<file path="src/rtl/serial_sub_pkg.sv">
// Shared types and constants for the nibble-serial subtractor.
package serial_sub_pkg;

    localparam int NIB_W = 4;

    typedef enum logic [1:0] {
        IDLE = 2'd0,
        RUN  = 2'd1,
        DONE = 2'd2
    } state_t;

endpackage

</file>
<file path="src/rtl/sub_slice_4b.sv">
// Combinational 4-bit subtractor slice: d = x - y - bi, bo = borrow out of bit 3.
module sub_slice_4b
    import serial_sub_pkg::*;
(
    input  logic [3:0] x,
    input  logic [3:0] y,
    input  logic       bi,
    output logic [3:0] d,
    output logic       bo
);

    logic [NIB_W:0] brw_chain;

    assign brw_chain[0] = bi;

    // Full-subtractor cell per bit; borrow when x < y + borrow_in.
    for (genvar i = 0; i < NIB_W; i++) begin : g_fs
        assign d[i]           = x[i] ^ y[i] ^ brw_chain[i];
        assign brw_chain[i+1] = (~x[i] & y[i]) | (~(x[i] ^ y[i]) & brw_chain[i]);
    end

    assign bo = brw_chain[NIB_W];

endmodule

</file>
<file path="src/rtl/serial_sub_16b.sv">
// Nibble-serial subtractor, one nibble per cycle, valid/ready on both sides.
// Define SERIAL_SUB_SAT_EN to clamp diff to zero in DONE when the result borrows.
module serial_sub_16b
    import serial_sub_pkg::*;
#(
    parameter int NIB = 4
) (
    input  logic                   clk,
    input  logic                   rst_n,
    input  logic                   in_valid,
    output logic                   in_ready,
    input  logic [NIB_W*NIB-1:0]   a,
    input  logic [NIB_W*NIB-1:0]   b,
    input  logic                   bin,
    output logic                   out_valid,
    input  logic                   out_ready,
    output logic [NIB_W*NIB-1:0]   diff,
    output logic                   bout,
    output logic                   busy
);

    localparam int W     = NIB_W * NIB;
    localparam int CNT_W = (NIB > 1) ? $clog2(NIB) : 1;
    localparam logic [CNT_W-1:0] CNT_LAST = CNT_W'(NIB - 1);

    state_t             state_q, state_d;
    logic [CNT_W-1:0]   cnt_q, cnt_d;
    logic               brw_q, brw_d;
    logic [W-1:0]       a_q, a_d;
    logic [W-1:0]       b_q, b_d;
    logic [W-1:0]       diff_q, diff_d;
    logic               bout_q, bout_d;

    logic [NIB_W-1:0]   slice_x, slice_y, slice_d;
    logic               slice_bo;
    int                 nib_lsb;

    assign nib_lsb = int'(cnt_q) * NIB_W;
    assign slice_x = a_q[nib_lsb +: NIB_W];
    assign slice_y = b_q[nib_lsb +: NIB_W];

    sub_slice_4b u_slice (
        .x  (slice_x),
        .y  (slice_y),
        .bi (brw_q),
        .d  (slice_d),
        .bo (slice_bo)
    );

    always_comb begin
        state_d = state_q;
        cnt_d   = cnt_q;
        brw_d   = brw_q;
        a_d     = a_q;
        b_d     = b_q;
        diff_d  = diff_q;
        bout_d  = bout_q;
        case (state_q)
            IDLE: begin
                if (in_valid) begin
                    a_d     = a;
                    b_d     = b;
                    brw_d   = bin;
                    cnt_d   = '0;
                    diff_d  = '0;
                    bout_d  = 1'b0;
                    state_d = RUN;
                end
            end
            RUN: begin
                diff_d[nib_lsb +: NIB_W] = slice_d;
                brw_d = slice_bo;
                if (cnt_q == CNT_LAST) begin
                    cnt_d   = '0;
                    bout_d  = slice_bo;
                    state_d = DONE;
                end else begin
                    cnt_d = cnt_q + CNT_W'(1);
                end
            end
            DONE: begin
                // Return to IDLE only; a new accept needs one more cycle.
                if (out_ready) begin
                    state_d = IDLE;
                end
            end
            default: state_d = IDLE;
        endcase
    end

    always_ff @(posedge clk or negedge rst_n) begin
        if (!rst_n) begin
            state_q <= IDLE;
            cnt_q   <= '0;
            brw_q   <= 1'b0;
            a_q     <= '0;
            b_q     <= '0;
            diff_q  <= '0;
            bout_q  <= 1'b0;
        end else begin
            state_q <= state_d;
            cnt_q   <= cnt_d;
            brw_q   <= brw_d;
            a_q     <= a_d;
            b_q     <= b_d;
            diff_q  <= diff_d;
            bout_q  <= bout_d;
        end
    end

    assign in_ready  = (state_q == IDLE);
    assign busy      = (state_q == RUN);
    assign out_valid = (state_q == DONE);
    assign bout      = bout_q;

`ifdef SERIAL_SUB_SAT_EN
    assign diff = ((state_q == DONE) && bout_q) ? '0 : diff_q;
`else
    assign diff = diff_q;
`endif

endmodule

</file>
<file path="config.mk">
export PLATFORM = ihp-sg13g2
export DESIGN_NAME = serial_sub_16b
export DESIGN_NICKNAME = d
export VERILOG_FILES = /design/src/rtl/serial_sub_pkg.sv /design/src/rtl/sub_slice_4b.sv /design/src/rtl/serial_sub_16b.sv
export SDC_FILE = /design/constraint.sdc
export NUM_CORES = 1
export LEC_CHECK = 0
export ABC_AREA = 1
export BUFFER_PORTS_ARGS = -buffer_cell sg13g2_buf_2
export CORE_MARGIN = 22
export CORE_UTILIZATION = 50
export CTS_BUF_LIST = sg13g2_buf_8
export CTS_CLUSTER_SIZE = 5
export DETAILED_ROUTE_END_ITERATION = 6
export GPL_TIMING_DRIVEN = 0
export PLACE_DENSITY = 0.83
export RECOVER_POWER = 50
export SLEW_MARGIN = 20
export SYNTH_ARGS = -nofsm -noshare
export SYNTH_HDL_FRONTEND = slang
export SYNTH_SLANG_ARGS = --single-unit
</file>
<file path="constraint.sdc">
create_clock -name clk -period 2.4 [get_ports clk]
set_input_delay 0.6 -clock clk [delete_from_list [all_inputs] [get_ports clk]]
set_output_delay 0.6 -clock clk [all_outputs]
set_load 0.1 [all_outputs]
</file>
==> impl_table.tex, run 1 <==
\begin{tabular}{lr}
\hline
Metric & Value \\
\hline
\multicolumn{2}{l}{\textbf{Worst setup path}} \\
\quad Critical-path maximum fanout & 8 \\
\quad Cell-by-cell listing of the critical path & buf\_8 -> inv\_8 -> buf\_1 -> nand2\_2 -> inv\_4 -> a22oi\_1 -> nand2\_1 -> xnor2\_1 -> nand2\_1 -> nand2\_2 -> nand2\_2 -> nand2\_2 -> xnor2\_1 -> nand2\_1 -> o21ai\_1 \\
\quad Critical register-to-register path startpoint & cnt\_q[1] \\
\quad Number of buffer and inverter stages on the critical path & 4 \\
\quad Slowest stage cell, crit path & sg13g2\_xnor2\_1 \\
\quad Critical path required time & 2430 ps \\
\quad Worst setup EP type & flop \\
\quad Slowest cell delay on critical path & 200 ps \\
\quad Number of cells on the worst reg-to-reg path & 15 \\
\quad Cell family with the largest share of critical-path delay & simple AND/OR/NAND/NOR gates \\
\quad Worst setup slack for register-to-register paths & 700 ps \\
\quad Critical register-to-register path endpoint & diff[7] \\
\quad Worst Path Class, Setup & reg -> reg \\
\quad CP dominant cell by count & sg13g2\_nand2\_2 \\
\quad Worst Path Arrival & 1730 ps \\
\quad Launching element type of the critical path & flop \\
\multicolumn{2}{l}{\textbf{Synth}} \\
\quad Most frequent cell after synthesis & sg13g2\_dfrbpq\_1 \\
\quad Cell types with the highest counts after synthesis & 54 x sg13g2\_dfrbpq\_1, 30 x sg13g2\_inv\_1, 30 x sg13g2\_nand2\_1 \\
\quad Post-synthesis sequential element count & 54 \\
\quad Top area cells in the synthesized netlist & sg13g2\_dfrbpq\_1 57\%, sg13g2\_mux2\_1 9.8\%, sg13g2\_o21ai\_1 5.7\% \\
\quad Share of Yosys cell area claimed by the top area cell type & 57.1\% \\
\quad Number of cells produced by synthesis & 250 \\
\quad Dominant register cell in the synthesized netlist & sg13g2\_dfrbpq\_1 \\
\quad Syn Nets & 287 \\
\quad Sequential cell area fraction in the yosys report & 57.1\% \\
\quad Post-synth top area cell & sg13g2\_dfrbpq\_1 \\
\quad Mean instance size in the synthesized netlist & 18.5 um2 \\
\quad Combined area of all synthesized cells & 4630 um2 \\
\quad Library cells used by synthesis & 23 \\
\quad Number of warnings printed during yosys synthesis & 1 \\
\multicolumn{2}{l}{\textbf{GRT}} \\
\quad Number of antenna violations at the first check in global routing & 0 \\
\quad Largest net degree at the start of global routing & 9 \\
\quad Overflow left after global routing & 0 \\
\quad Total Routing Usage GR & 6.14\% \\
\quad Via count of the first global-routing pass & 1997 \\
\quad Wire length of the first global-routing pass & 13000 um \\
\multicolumn{2}{l}{\textbf{Clock tree}} \\
\quad Clock tree sinks & 54 \\
\quad Root Buffer & sg13g2\_buf\_8 \\
\quad CTS tree & done \\
\quad CTS clock-pin slew for the worst setup and hold paths & 30 ps \\
\quad Maximum clock insertion buffer count & 2 \\
\quad Number of H-tree levels & 3 \\
\quad Post-cts resize count & 0 \\
\quad Num CTS Buffers & 9 \\
\quad Clock latency reported for the late side of the worst-skew pair & 170 ps \\
\quad Cts hold-fix bufs & 0 \\
\quad Number of buffers inserted to repair setup after CTS & 0 \\
\multicolumn{2}{l}{\textbf{Finish}} \\
\quad Layout filler cell count & 503 \\
\quad Number of nets in the layout & 369 \\
\quad N\_diodes & 0 \\
\quad Final design area excluding fillers & 5440 um2 \\
\quad Share of layout cells above drive strength 1 & 20.5\% \\
\quad Final standard cell count with taps included and fillers excluded & 332 \\
\quad Area Growth Syn to Fin & 17.5\% \\
\quad Final Util & 60.0\% \\
\multicolumn{2}{l}{\textbf{Job}} \\
\quad Number of maximum-capacitance constraint violations & 0 \\
\multicolumn{2}{l}{\textbf{Min path}} \\
\quad Kind of path behind the tightest hold check & reg -> reg \\
\quad Worst Hold Endpoint & b\_q[14] \\
\quad Hold path depth & 2 \\
\quad Critical hold path startpoint & b\_q[14] \\
\multicolumn{2}{l}{\textbf{Die}} \\
\quad Tapcells inserted & 0 \\
\quad Die Y-Extent & 140 um \\
\quad Area enclosed by the die boundary & 19700 um2 \\
\quad Width of the die & 140 um \\
\quad Core Region & 9070 um2 \\
\quad Initial cell density of the core & 51.1\% \\
\quad \# IOs & 57 \\
\quad \# rows & 25 \\
\multicolumn{2}{l}{\textbf{STA}} \\
\quad Unrepaired setup endpoints after global routing & no \\
\quad Smallest hold slack & 295 ps \\
\quad Least-Margin Pin Slew & 425 ps \\
\quad Share of the cycle needed by the critical path after routing & 70.9\% \\
\quad Crit path setup slack, layout & 699 ps \\
\quad Maximum achievable frequency & 588 MHz \\
\quad Max-slew violation total from the final report & 0 \\
\quad Clock period minus final worst setup slack & 1700 ps \\
\quad Total count of hold-check failures in the final report & 0 \\
\quad Slew Limit Headroom & 83.0\% \\
\quad Count of final setup violators & 0 \\
\quad Pins over their fanout limit & 0 \\
\quad Sum Neg Setup Slack & 0 ps \\
\quad Final Skew & 2.78 ps \\
\multicolumn{2}{l}{\textbf{Detailed routing}} \\
\quad Number of antenna-violating nets in the routed design & 0 \\
\quad DR WL/cell & 25.4 um \\
\quad Remaining routing DRC violations & 0 \\
\quad Routed vias & 1874 \\
\quad Overall routed net length & 8440 um \\
\quad Initial DRT Pass Iterations & 4 \\
\quad Drt first-iter violations & 118 \\
\quad Drt via density & 5.64 \\
\multicolumn{2}{l}{\textbf{Pwr}} \\
\quad Worst voltage drop across the vdd grid & 7.26 mV \\
\quad Cell area power density & 786 nW/um2 \\
\quad Design Power & 4.28 mW \\
\quad Static Leakage & 257 nW \\
\multicolumn{2}{l}{\textbf{Place}} \\
\quad Cell Count Post-Placement & 321 \\
\quad Routability congestion estimate from global placement & 0.531 \\
\quad Input/output buffers & 56 \\
\quad Instance area after placement & 5250 um2 \\
\quad Post-placement worst setup slack & 742 ps \\
\quad DP Wirelength & 6850 um \\
\multicolumn{2}{l}{\textbf{Run status}} \\
\quad Outcome & finished clean \\
\hline
\end{tabular}
[cell type report]
type                       count  area, um2  area share, %
inverter                      33        203           3.73
sequential                    54       2650           48.6
clock inverter                 2       10.9          0.200
timing repair buffer          71        593           10.9
multi-input combinational    155       1630           29.9
clock buffer                   9        212           3.90
buffer                         8        151           2.77
[worst reg2reg max path, delay by kind of cell, from the launching register on]
family,cells,stage delay [ps]
compound gates,2,140
xor+xnor,2,320
buf+inv,4,360
flops,1,180
simple gates,7,550
[routing by layer]
layer   up-vias  track usage, %  share of wire, %  wire [um]
Metal5        -               0                 0          0
Metal3       43            10.1                47       3940
Metal2      814            15.1                51       4290
Metal4        0               0               2.5        210
Metal1     1017               -                 -          -
[cells in the final DEF, fill, tap and decap left out]
master            n
sg13g2_o21ai_1   29
sg13g2_dfrbpq_1  54
sg13g2_nand3_1    1
sg13g2_inv_4      2
sg13g2_mux2_1    25
sg13g2_nor3_1     3
sg13g2_buf_8     10
sg13g2_inv_1     32
sg13g2_buf_1     33
sg13g2_inv_8      1
sg13g2_nor2b_2    1
sg13g2_a221oi_1   4
sg13g2_nor2_2     3
sg13g2_buf_2     43
sg13g2_a22oi_1    2
sg13g2_nand2b_1   6
sg13g2_nor2b_1    1
sg13g2_a21oi_1   17
sg13g2_xnor2_1    7
sg13g2_nor2_1    20
sg13g2_buf_16     2
sg13g2_nand2_1   30
sg13g2_nand2_2    6
[flip-flops by register name, summed over array words and instances, names as in the netlist]
name,cells
state_q,2
b_q,16
brw_q,1
diff,16
a_q,16
bout,1
cnt_q,2
[how the worst max path moves through the flow]
stage | from | to | slack (ps) | depth (start not counted)
floorplan | state_q[0] | bout | 650 | 8
global placement | in_valid | a_q[2] | 890 | 5
detailed placement | cnt_q[1] | diff[7] | 740 | 15
CTS | cnt_q[1] | diff[7] | 720 | 15
global route | cnt_q[1] | diff[7] | 560 | 15
finish | cnt_q[1] | diff[7] | 700 | 15
[where the power goes]
part / total [mW] / internal, mW / switching [mW]
clock: 0.484 / 0.278 / 0.205
sequential: 1.91 / 1.79 / 0.126
combinational: 1.88 / 0.650 / 1.23
[logic make-up after synthesis]
group	count (synthesis)	synth area share [%]
buffers and inverters	41	7.64
AO/OA/AOI/OAI	52	10.7
XOR/XNOR	7	2.19
AND/OR/NAND/NOR	71	12.5
multiplexers	25	9.79
flip-flops	54	57.1
Power figures use the tool's default switching activity.
==> run 2: changes to the inputs <==
==> constraint.sdc (replaced) <==
create_clock -name clk -period 1.6 [get_ports clk]
set_input_delay 0.4 -clock clk [delete_from_list [all_inputs] [get_ports clk]]
set_output_delay 0.4 -clock clk [all_outputs]
set_load 0.1 [all_outputs]
==> impl_table.tex, run 2 (synthesis results as in run 1) <==
\begin{tabular}{lr}
\hline
Metric & Value \\
\hline
\multicolumn{2}{l}{\textbf{STA}} \\
\quad Share of the cycle needed by the critical path after routing & 94.7\% (+24 points) \\
\quad Pins over their fanout limit & 0 (unchanged) \\
\quad Total count of hold-check failures in the final report & 0 (unchanged) \\
\quad Count of final setup violators & 0 (unchanged) \\
\quad Sum Neg Setup Slack & 0 ps (unchanged) \\
\quad Slew Limit Headroom & 82.5\% (-0.57 points) \\
\quad Least-Margin Pin Slew & 440 ps (+14.4 ps) \\
\quad Max-slew violation total from the final report & 0 (unchanged) \\
\quad Maximum achievable frequency & 660 MHz (+12\%) \\
\quad Final Skew & 2.34 ps (-0.440 ps) \\
\quad Clock period minus final worst setup slack & 1520 ps (-186 ps) \\
\multicolumn{2}{l}{\textbf{Finish}} \\
\quad N\_diodes & 0 (unchanged) \\
\quad Final design area excluding fillers & 5480 um2 (+0.73\%) \\
\quad Commonest non-fill, non-tap cell in the layout & sg13g2\_dfrbpq\_1 \\
\quad Layout filler cell count & 471 (-6.4\%) \\
\quad Top library cells by usage in the layout, fill and taps aside & 54 x sg13g2\_dfrbpq\_1, 40 x sg13g2\_buf\_2, 37 x sg13g2\_buf\_1 \\
\quad Share of layout cells above drive strength 1 & 20.6\% (+0.12 points) \\
\quad Area Growth Syn to Fin & 18.3\% \\
\quad Number of nets in the layout & 372 (+0.81\%) \\
\multicolumn{2}{l}{\textbf{Clock tree}} \\
\quad Clock tree sinks & 54 (unchanged) \\
\quad Cts hold-fix bufs & 0 (unchanged) \\
\quad Number of H-tree levels & 3 (unchanged) \\
\quad Clock latency reported for the late side of the worst-skew pair & 180 ps (about the same) \\
\quad Num CTS Buffers & 9 (unchanged) \\
\quad CTS clock-pin slew for the worst setup and hold paths & 30 ps (about the same) \\
\quad Maximum clock insertion buffer count & 2 (unchanged) \\
\quad Root Buffer & sg13g2\_buf\_8 \\
\quad CTS tree & done \\
\multicolumn{2}{l}{\textbf{Pwr}} \\
\quad Cell area power density & 1190 nW/um2 (+51\%) \\
\quad Share of power burned in registers & 44.1\% (-0.6 points) \\
\quad Clock network fraction of total power & 11.2\% (about the same) \\
\quad Combinational fraction of design power & 44.8\% (+0.8 points) \\
\quad Switching share of power & 36.2\% (-0.37 points) \\
\quad Static Leakage & 260 nW (+1.2\%) \\
\quad Worst voltage drop across the vdd grid & 7.57 mV (+4.3\%) \\
\quad Psw & 2.36 mW (+51\%) \\
\quad Internal power summed over all cells & 4.16 mW (+53\%) \\
\multicolumn{2}{l}{\textbf{Job}} \\
\quad Number of maximum-capacitance constraint violations & 0 (unchanged) \\
\multicolumn{2}{l}{\textbf{Worst setup path}} \\
\quad Worst Path Class, Setup & reg -> reg \\
\quad Critical register-to-register path startpoint & cnt\_q[1] \\
\quad Slowest stage cell, crit path & sg13g2\_dfrbpq\_1 \\
\quad Number of buffer and inverter stages on the critical path & 4 (unchanged) \\
\quad Worst Path Arrival & 1550 ps (-180 ps) \\
\quad Cell family with the largest share of critical-path delay & simple AND/OR/NAND/NOR gates \\
\quad Cell-by-cell listing of the critical path & buf\_8 -> inv\_8 -> buf\_4 -> nand2\_2 -> nor2b\_2 -> nor2\_1 -> nand2\_2 -> nor2\_2 -> o21ai\_1 -> nand2\_1 -> nand2\_2 -> nand2\_2 -> nand2\_2 -> xnor2\_1 -> buf\_2 -> nand2\_1 -> o21ai\_1 \\
\quad Launching element type of the critical path & flop \\
\quad Worst setup EP type & flop \\
\quad Launching element of the worst setup path & cnt\_q[1] \\
\quad Slowest cell delay on critical path & 180 ps (-20 ps) \\
\quad Critical-path maximum fanout & 8 (unchanged) \\
\quad CP dominant cell by count & sg13g2\_nand2\_2 \\
\quad Critical path required time & 1640 ps (-790 ps) \\
\multicolumn{2}{l}{\textbf{GRT}} \\
\quad Wire length of the first global-routing pass & 13400 um (+3.2\%) \\
\quad Total Routing Usage GR & 6.28\% (+0.14 points) \\
\quad Number of antenna violations at the first check in global routing & 0 (unchanged) \\
\quad Largest net degree at the start of global routing & 9 (unchanged) \\
\quad Via count of the first global-routing pass & 2025 (+1.4\%) \\
\quad Overflow left after global routing & 0 (unchanged) \\
\multicolumn{2}{l}{\textbf{Detailed routing}} \\
\quad Drt first-iter violations & 110 (-6.8\%) \\
\quad Overall routed net length & 8510 um (+0.78\%) \\
\quad Routed vias & 1895 (+1.1\%) \\
\quad Drt via density & 5.66 (+0.22\%) \\
\quad Number of antenna-violating nets in the routed design & 0 (unchanged) \\
\quad Initial DRT Pass Iterations & 4 (unchanged) \\
\quad Remaining routing DRC violations & 0 (unchanged) \\
\quad DR WL/cell & 25.4 um (-0.12\%) \\
\multicolumn{2}{l}{\textbf{Die}} \\
\quad Core Region & 9070 um2 (unchanged) \\
\quad Die Y-Extent & 140 um (unchanged) \\
\quad Width of the die & 140 um (unchanged) \\
\quad Tapcells inserted & 0 (unchanged) \\
\quad Initial cell density of the core & 51.1\% (unchanged) \\
\quad \# rows & 25 (unchanged) \\
\quad \# IOs & 57 (unchanged) \\
\quad Area enclosed by the die boundary & 19700 um2 (unchanged) \\
\multicolumn{2}{l}{\textbf{Place}} \\
\quad Routability congestion estimate from global placement & 0.524 (-1.4\%) \\
\quad DP Wirelength & 6820 um (-0.53\%) \\
\quad Input/output buffers & 56 (unchanged) \\
\quad Instance area after placement & 5250 um2 (about the same) \\
\multicolumn{2}{l}{\textbf{Min path}} \\
\quad Kind of path behind the tightest hold check & reg -> reg \\
\quad Critical hold path startpoint & b\_q[14] \\
\multicolumn{2}{l}{\textbf{Run status}} \\
\quad Outcome & finished clean \\
\hline
\end{tabular}
## run 2: path summary, 6_finish.rpt
| path | to | depth (start not counted) | slack (ps) |
|---|---|---|---|
| worst max-delay path | diff[7] | 17 | 80 |
| worst min-delay path | b_q[14] | 2 | 290 |
| worst max register to register | diff[7] | 17 | 80 |
| worst min register to register | b_q[14] | 2 | 290 |
| max in group asynchronous | diff[14] | 4 | 450 |
| min in group asynchronous | diff[8] | 2 | 590 |
## run 2: area by class of cell
| class | instances | area [um2] | area share (%) |
|---|---|---|---|
| sequential | 54 | 2650 | 48.3 |
| buffer | 8 | 151 | 2.75 |
| clock inverter | 2 | 10.9 | 0.199 |
| inverter | 33 | 203 | 3.71 |
| timing repair buffer | 74 | 624 | 11.4 |
| clock buffer | 9 | 212 | 3.87 |
| multi-input combinational | 155 | 1630 | 29.8 |
## run 2: tightest hold or removal path, cell delays in order (launching register included)
cell	delay (ps)
sg13g2_dfrbpq_1	170
sg13g2_inv_1	40
sg13g2_a21oi_1	50
## run 2: what timing repair did
item / in CTS / in global routing
setup buffers: 1 / 3
endpoints found under the setup margin: 4 / 10
gates resized for setup: 1 / 5
pin swaps: 2 / 6
## run 2: metrics by stage
step	util, %	std cells	power, mW	setup slack [ps]	hold slack (ps)
floorplan	-	250	5.06	32.9	269
global placement	56.7	306	5.61	151	281
detailed placement	57.8	320	5.72	-52.0	284
CTS	60.4	332	6.52	3.88	293
global route	60.4	335	6.89	-0.487	312
finish	60.4	335	6.52	84.4	291
## run 2: power groups by stage
stage / combinational, mW / clock [mW] / sequential, mW
2_1_floorplan: 1.78 / 0 / 3.28
3_3_place_gp: 2.73 / 0 / 2.88
3_5_place_dp: 2.82 / 0 / 2.89
4_1_cts: 2.89 / 0.745 / 2.88
5_1_grt: 3.18 / 0.790 / 2.92
6_report: 2.92 / 0.728 / 2.87
## run 2: routing by layer
metal   global-route usage, %  up-vias  routed length, um
Metal5                      0        -                  0
Metal4                      0        0                284
Metal3                   10.5       30               3970
Metal2                   15.3      833               4250
Metal1                      -     1032                  -
==> run 3: changes to the inputs <==
--- a/config.mk
+++ b/config.mk
@@ -7,15 +7,18 @@
 export LEC_CHECK = 0
 export ABC_AREA = 1
 export BUFFER_PORTS_ARGS = -buffer_cell sg13g2_buf_2
+export CELL_PAD_IN_SITES_DETAIL_PLACEMENT = 0
+export CELL_PAD_IN_SITES_GLOBAL_PLACEMENT = 1
 export CORE_MARGIN = 22
-export CORE_UTILIZATION = 50
+export CORE_UTILIZATION = 45
 export CTS_BUF_LIST = sg13g2_buf_8
 export CTS_CLUSTER_SIZE = 5
 export DETAILED_ROUTE_END_ITERATION = 6
 export GPL_TIMING_DRIVEN = 0
-export PLACE_DENSITY = 0.83
+export PLACE_DENSITY = 0.91
 export RECOVER_POWER = 50
 export SLEW_MARGIN = 20
 export SYNTH_ARGS = -nofsm -noshare
 export SYNTH_HDL_FRONTEND = slang
+export SYNTH_HIERARCHICAL = 1
 export SYNTH_SLANG_ARGS = --single-unit
==> impl_table.tex, run 3 <==
\begin{tabular}{lr}
\hline
Metric & Value \\
\hline
\multicolumn{2}{l}{\textbf{Finish}} \\
\quad Final design area excluding fillers & 5580 um2 (+1.7\%) \\
\quad Number of nets in the layout & 371 (-0.27\%) \\
\quad Layout filler cell count & 526 (+12\%) \\
\quad Area of all sequential standard cells & 2650 um2 (+0.14\%) \\
\quad Total area of multi-input combinational cells & 1700 um2 (+4.2\%) \\
\quad Commonest non-fill, non-tap cell in the layout & sg13g2\_dfrbpq\_1 \\
\quad Area Growth Syn to Fin & 23.2\% \\
\quad Share of layout cells above drive strength 1 & 26.9\% (+6.3 points) \\
\quad N\_diodes & 0 (unchanged) \\
\quad Top library cells by usage in the layout, fill and taps aside & 52 x sg13g2\_dfrbpq\_1, 50 x sg13g2\_buf\_2, 35 x sg13g2\_buf\_1 \\
\multicolumn{2}{l}{\textbf{STA}} \\
\quad Smallest hold slack & 285 ps (-5.86 ps) \\
\quad Maximum achievable frequency & 657 MHz (-0.45\%) \\
\quad Unrepaired setup endpoints after global routing & yes \\
\quad Least-Margin Pin Slew & 428 ps (-12.0 ps) \\
\quad Slew Limit Headroom & 82.9\% (+0.48 points) \\
\quad Crit path setup slack, layout & 77.5 ps (-6.90 ps) \\
\quad Count of final setup violators & 0 (unchanged) \\
\quad Max-slew violation total from the final report & 0 (unchanged) \\
\quad Clock period minus final worst setup slack & 1520 ps (+6.90 ps) \\
\quad Final Skew & 3.94 ps (+1.60 ps) \\
\quad Total count of hold-check failures in the final report & 0 (unchanged) \\
\quad Share of the cycle needed by the critical path after routing & 95.2\% (+0.43 points) \\
\quad Pins over their fanout limit & 0 (unchanged) \\
\multicolumn{2}{l}{\textbf{Clock tree}} \\
\quad Root Buffer & sg13g2\_buf\_8 \\
\quad Number of H-tree levels & 3 (unchanged) \\
\quad Maximum clock insertion buffer count & 2 (unchanged) \\
\quad Clock tree sinks & 54 (unchanged) \\
\quad CTS clock-pin slew for the worst setup and hold paths & 30 ps (about the same) \\
\quad CTS tree & done \\
\quad Clock latency reported for the late side of the worst-skew pair & 170 ps (about the same) \\
\quad Cts hold-fix bufs & 0 (unchanged) \\
\quad Num CTS Buffers & 9 (unchanged) \\
\multicolumn{2}{l}{\textbf{GRT}} \\
\quad Wire length of the first global-routing pass & 12800 um (-4.0\%) \\
\quad Number of antenna violations at the first check in global routing & 0 (unchanged) \\
\quad Via count of the first global-routing pass & 1892 (-6.6\%) \\
\quad Overflow left after global routing & 0 (unchanged) \\
\quad Total Routing Usage GR & 5.73\% (-0.55 points) \\
\quad Largest net degree at the start of global routing & 9 (unchanged) \\
\multicolumn{2}{l}{\textbf{Worst setup path}} \\
\quad Number of cells on the worst reg-to-reg path & 16 (-1) \\
\quad Critical path required time & 1650 ps (about the same) \\
\quad Worst Path Class, Setup & reg -> reg \\
\quad Worst setup EP type & flop \\
\quad Worst Path Arrival & 1570 ps (+20 ps) \\
\quad Critical-path maximum fanout & 6 (-2) \\
\quad Launching element type of the critical path & flop \\
\quad Critical register-to-register path startpoint & cnt\_q[1] \\
\quad Worst setup slack for register-to-register paths & 80 ps (about the same) \\
\quad Critical register-to-register path endpoint & brw\_q \\
\multicolumn{2}{l}{\textbf{Synth}} \\
\quad Number of cells produced by synthesis & 238 (-4.8\%) \\
\quad Post-synthesis sequential element count & 54 (unchanged) \\
\quad Dominant register cell in the synthesized netlist & sg13g2\_dfrbpq\_1 \\
\quad Syn Nets & 275 (-4.2\%) \\
\quad Number of warnings printed during yosys synthesis & 4 (+3) \\
\quad Cell types with the highest counts after synthesis & 54 x sg13g2\_dfrbpq\_1, 35 x sg13g2\_nand2\_1, 32 x sg13g2\_mux2\_1 \\
\quad Top area cells in the synthesized netlist & sg13g2\_dfrbpq\_1 58\%, sg13g2\_mux2\_1 13\%, sg13g2\_nand2\_1 5.6\% \\
\quad Library cells used by synthesis & 19 (-17\%) \\
\quad Post-synth top area cell & sg13g2\_dfrbpq\_1 \\
\quad Sequential cell area fraction in the yosys report & 58.5\% (+1.4 points) \\
\quad Share of Yosys cell area claimed by the top area cell type & 58.5\% (+1.4 points) \\
\quad Combined area of all synthesized cells & 4530 um2 (-2.3\%) \\
\quad Mean instance size in the synthesized netlist & 19.0 um2 (+2.6\%) \\
\quad Most frequent cell after synthesis & sg13g2\_dfrbpq\_1 \\
\multicolumn{2}{l}{\textbf{Place}} \\
\quad Instance area after placement & 5170 um2 (-1.4\%) \\
\quad DP Wirelength & 6940 um (+1.8\%) \\
\quad Post-placement worst setup slack & -318 ps (-266 ps) \\
\quad Input/output buffers & 56 (unchanged) \\
\quad Routability congestion estimate from global placement & 0.514 (-2.0\%) \\
\multicolumn{2}{l}{\textbf{Min path}} \\
\quad Kind of path behind the tightest hold check & reg -> reg \\
\quad Critical hold path startpoint & diff[7] \\
\quad Worst Hold Endpoint & diff[7] \\
\quad Hold path depth & 2 (unchanged) \\
\multicolumn{2}{l}{\textbf{Detailed routing}} \\
\quad Drt first-iter violations & 71 (-35\%) \\
\quad Remaining routing DRC violations & 0 (unchanged) \\
\quad DR WL/cell & 26.3 um (+3.5\%) \\
\quad Number of antenna-violating nets in the routed design & 0 (unchanged) \\
\quad Drt via density & 5.56 (-1.7\%) \\
\quad Overall routed net length & 8780 um (+3.2\%) \\
\quad Initial DRT Pass Iterations & 4 (unchanged) \\
\quad Routed vias & 1858 (-2.0\%) \\
\multicolumn{2}{l}{\textbf{Pwr}} \\
\quad Worst voltage drop across the vdd grid & 10.7 mV (+42\%) \\
\quad Cell area power density & 1200 nW/um2 (+0.87\%) \\
\quad Static Leakage & 302 nW (+16\%) \\
\quad Share of power burned in registers & 43.4\% (-0.7 points) \\
\quad Combinational fraction of design power & 45.7\% (+0.9 points) \\
\quad Switching share of power & 36.0\% (-0.13 points) \\
\quad Clock network fraction of total power & 10.9\% (-0.3 points) \\
\quad Internal power summed over all cells & 4.28 mW (+2.8\%) \\
\quad Psw & 2.41 mW (+2.2\%) \\
\quad Design Power & 6.69 mW (+2.6\%) \\
\multicolumn{2}{l}{\textbf{Die}} \\
\quad Width of the die & 144 um (+2.9\%) \\
\quad Initial cell density of the core & 46.1\% (-4.9 points) \\
\quad Die Y-Extent & 144 um (+2.9\%) \\
\quad Tapcells inserted & 0 (unchanged) \\
\quad Area enclosed by the die boundary & 20800 um2 (+5.8\%) \\
\quad \# rows & 26 (+4.0\%) \\
\quad \# IOs & 57 (unchanged) \\
\quad Core Region & 9810 um2 (+8.2\%) \\
\multicolumn{2}{l}{\textbf{Run status}} \\
\quad Outcome & finished clean \\
\multicolumn{2}{l}{\textbf{Job}} \\
\quad Number of maximum-capacitance constraint violations & 0 (unchanged) \\
\hline
\end{tabular}
run 3: cell types whose count changed after synthesis, sizes merged, moves of 2 or more:
cell | previous run | this run
nand2 | 36 | 40
a221oi | 4 | 0
a21oi | 17 | 4
mux2 | 25 | 32
o21ai | 29 | 27
inv | 33 | 19
nor2 | 23 | 18
nor3 | 3 | 0
a22oi | 2 | 8
nand3 | 1 | 14
run 3: cell type report:
class | count | area share, %
inverters | 19 | 2.08
clock buffers | 9 | 3.81
multi-input cells | 156 | 30.6
repair buffers | 86 | 14.2
clock inverters | 2 | 0.195
plain buffers | 8 | 1.66
flip-flops and latches | 54 | 47.5
run 3: cells by family (layout without fill, tap and decap cells):
| logic type | after synthesis | in the layout | synth area share (%) |
|---|---|---|---|
| XOR/XNOR | 6 | 6 | 1.92 |
| AND/OR/NAND/NOR | 79 | 79 | 14.2 |
| flip-flops | 54 | 54 | 58.5 |
| AO/OA/AOI/OAI | 39 | 39 | 8.13 |
| multiplexers | 32 | 32 | 12.8 |
| buffers and inverters | 28 | 124 | 4.41 |
run 3: critical path, cell delays in order, from the launching register on:
cell	delay [ps]
sg13g2_dfrbpq_2	200
sg13g2_buf_2	90
sg13g2_nor2_2	100
sg13g2_buf_8	110
sg13g2_a22oi_1	70
sg13g2_o21ai_1	90
sg13g2_nor2_2	70
sg13g2_o21ai_1	110
sg13g2_nand2_1	80
sg13g2_nand2_2	50
sg13g2_nand2_2	50
sg13g2_nand2_2	40
sg13g2_nand2_2	60
sg13g2_nand2_2	40
sg13g2_nor2b_2	130
sg13g2_nor2_2	50
sg13g2_a21oi_2	50
run 3: worst max-delay path by stage:
stage             to  startpoint  slack [ps]  depth (start not counted)
4_1_cts        brw_q    cnt_q[0]          10                         17
2_1_floorplan  brw_q    cnt_q[0]         150                         16
3_3_place_gp   brw_q    cnt_q[0]        -150                         16
5_1_grt         bout    cnt_q[1]         -60                         16
3_5_place_dp   brw_q    cnt_q[0]        -320                         17
6_report       brw_q    cnt_q[1]          80                         16
run 3: power by group through the flow:
stage | sequential [mW] | clock (mW) | combinational (mW)
2_1_floorplan | 3.22 | 0 | 1.77
3_3_place_gp | 2.90 | 0 | 2.68
3_5_place_dp | 2.92 | 0 | 2.79
4_1_cts | 2.91 | 0.750 | 2.89
5_1_grt | 2.95 | 0.793 | 3.31
6_report | 2.90 | 0.729 | 3.06
run 3: routing by layer:
| metal | global-route usage [%] | wire length, um | vias up |
|---|---|---|---|
| Metal1 | - | - | 1036 |
| Metal2 | 13.9 | 4470 | 787 |
| Metal5 | 0 | 0 | - |
| Metal4 | 0.0660 | 282 | 0 |
| Metal3 | 9.52 | 4030 | 35 |
run 3: metrics by stage:
step,std cells,TNS (ps),utilization [%]
detailed placement,313,-3560,52.7
floorplan,238,0,-
CTS,326,0,55.6
global route,334,-152,56.8
global placement,294,-1180,51.3
finish,334,0,56.8
run 3: what timing repair did:
item | in CTS | in global routing
resized for setup | 15 | 15
setup endpoints to repair | 18 | 13
hold endpoints to repair | 0 | 0
pin swaps | 4 | 8
setup buffers | 2 | 9
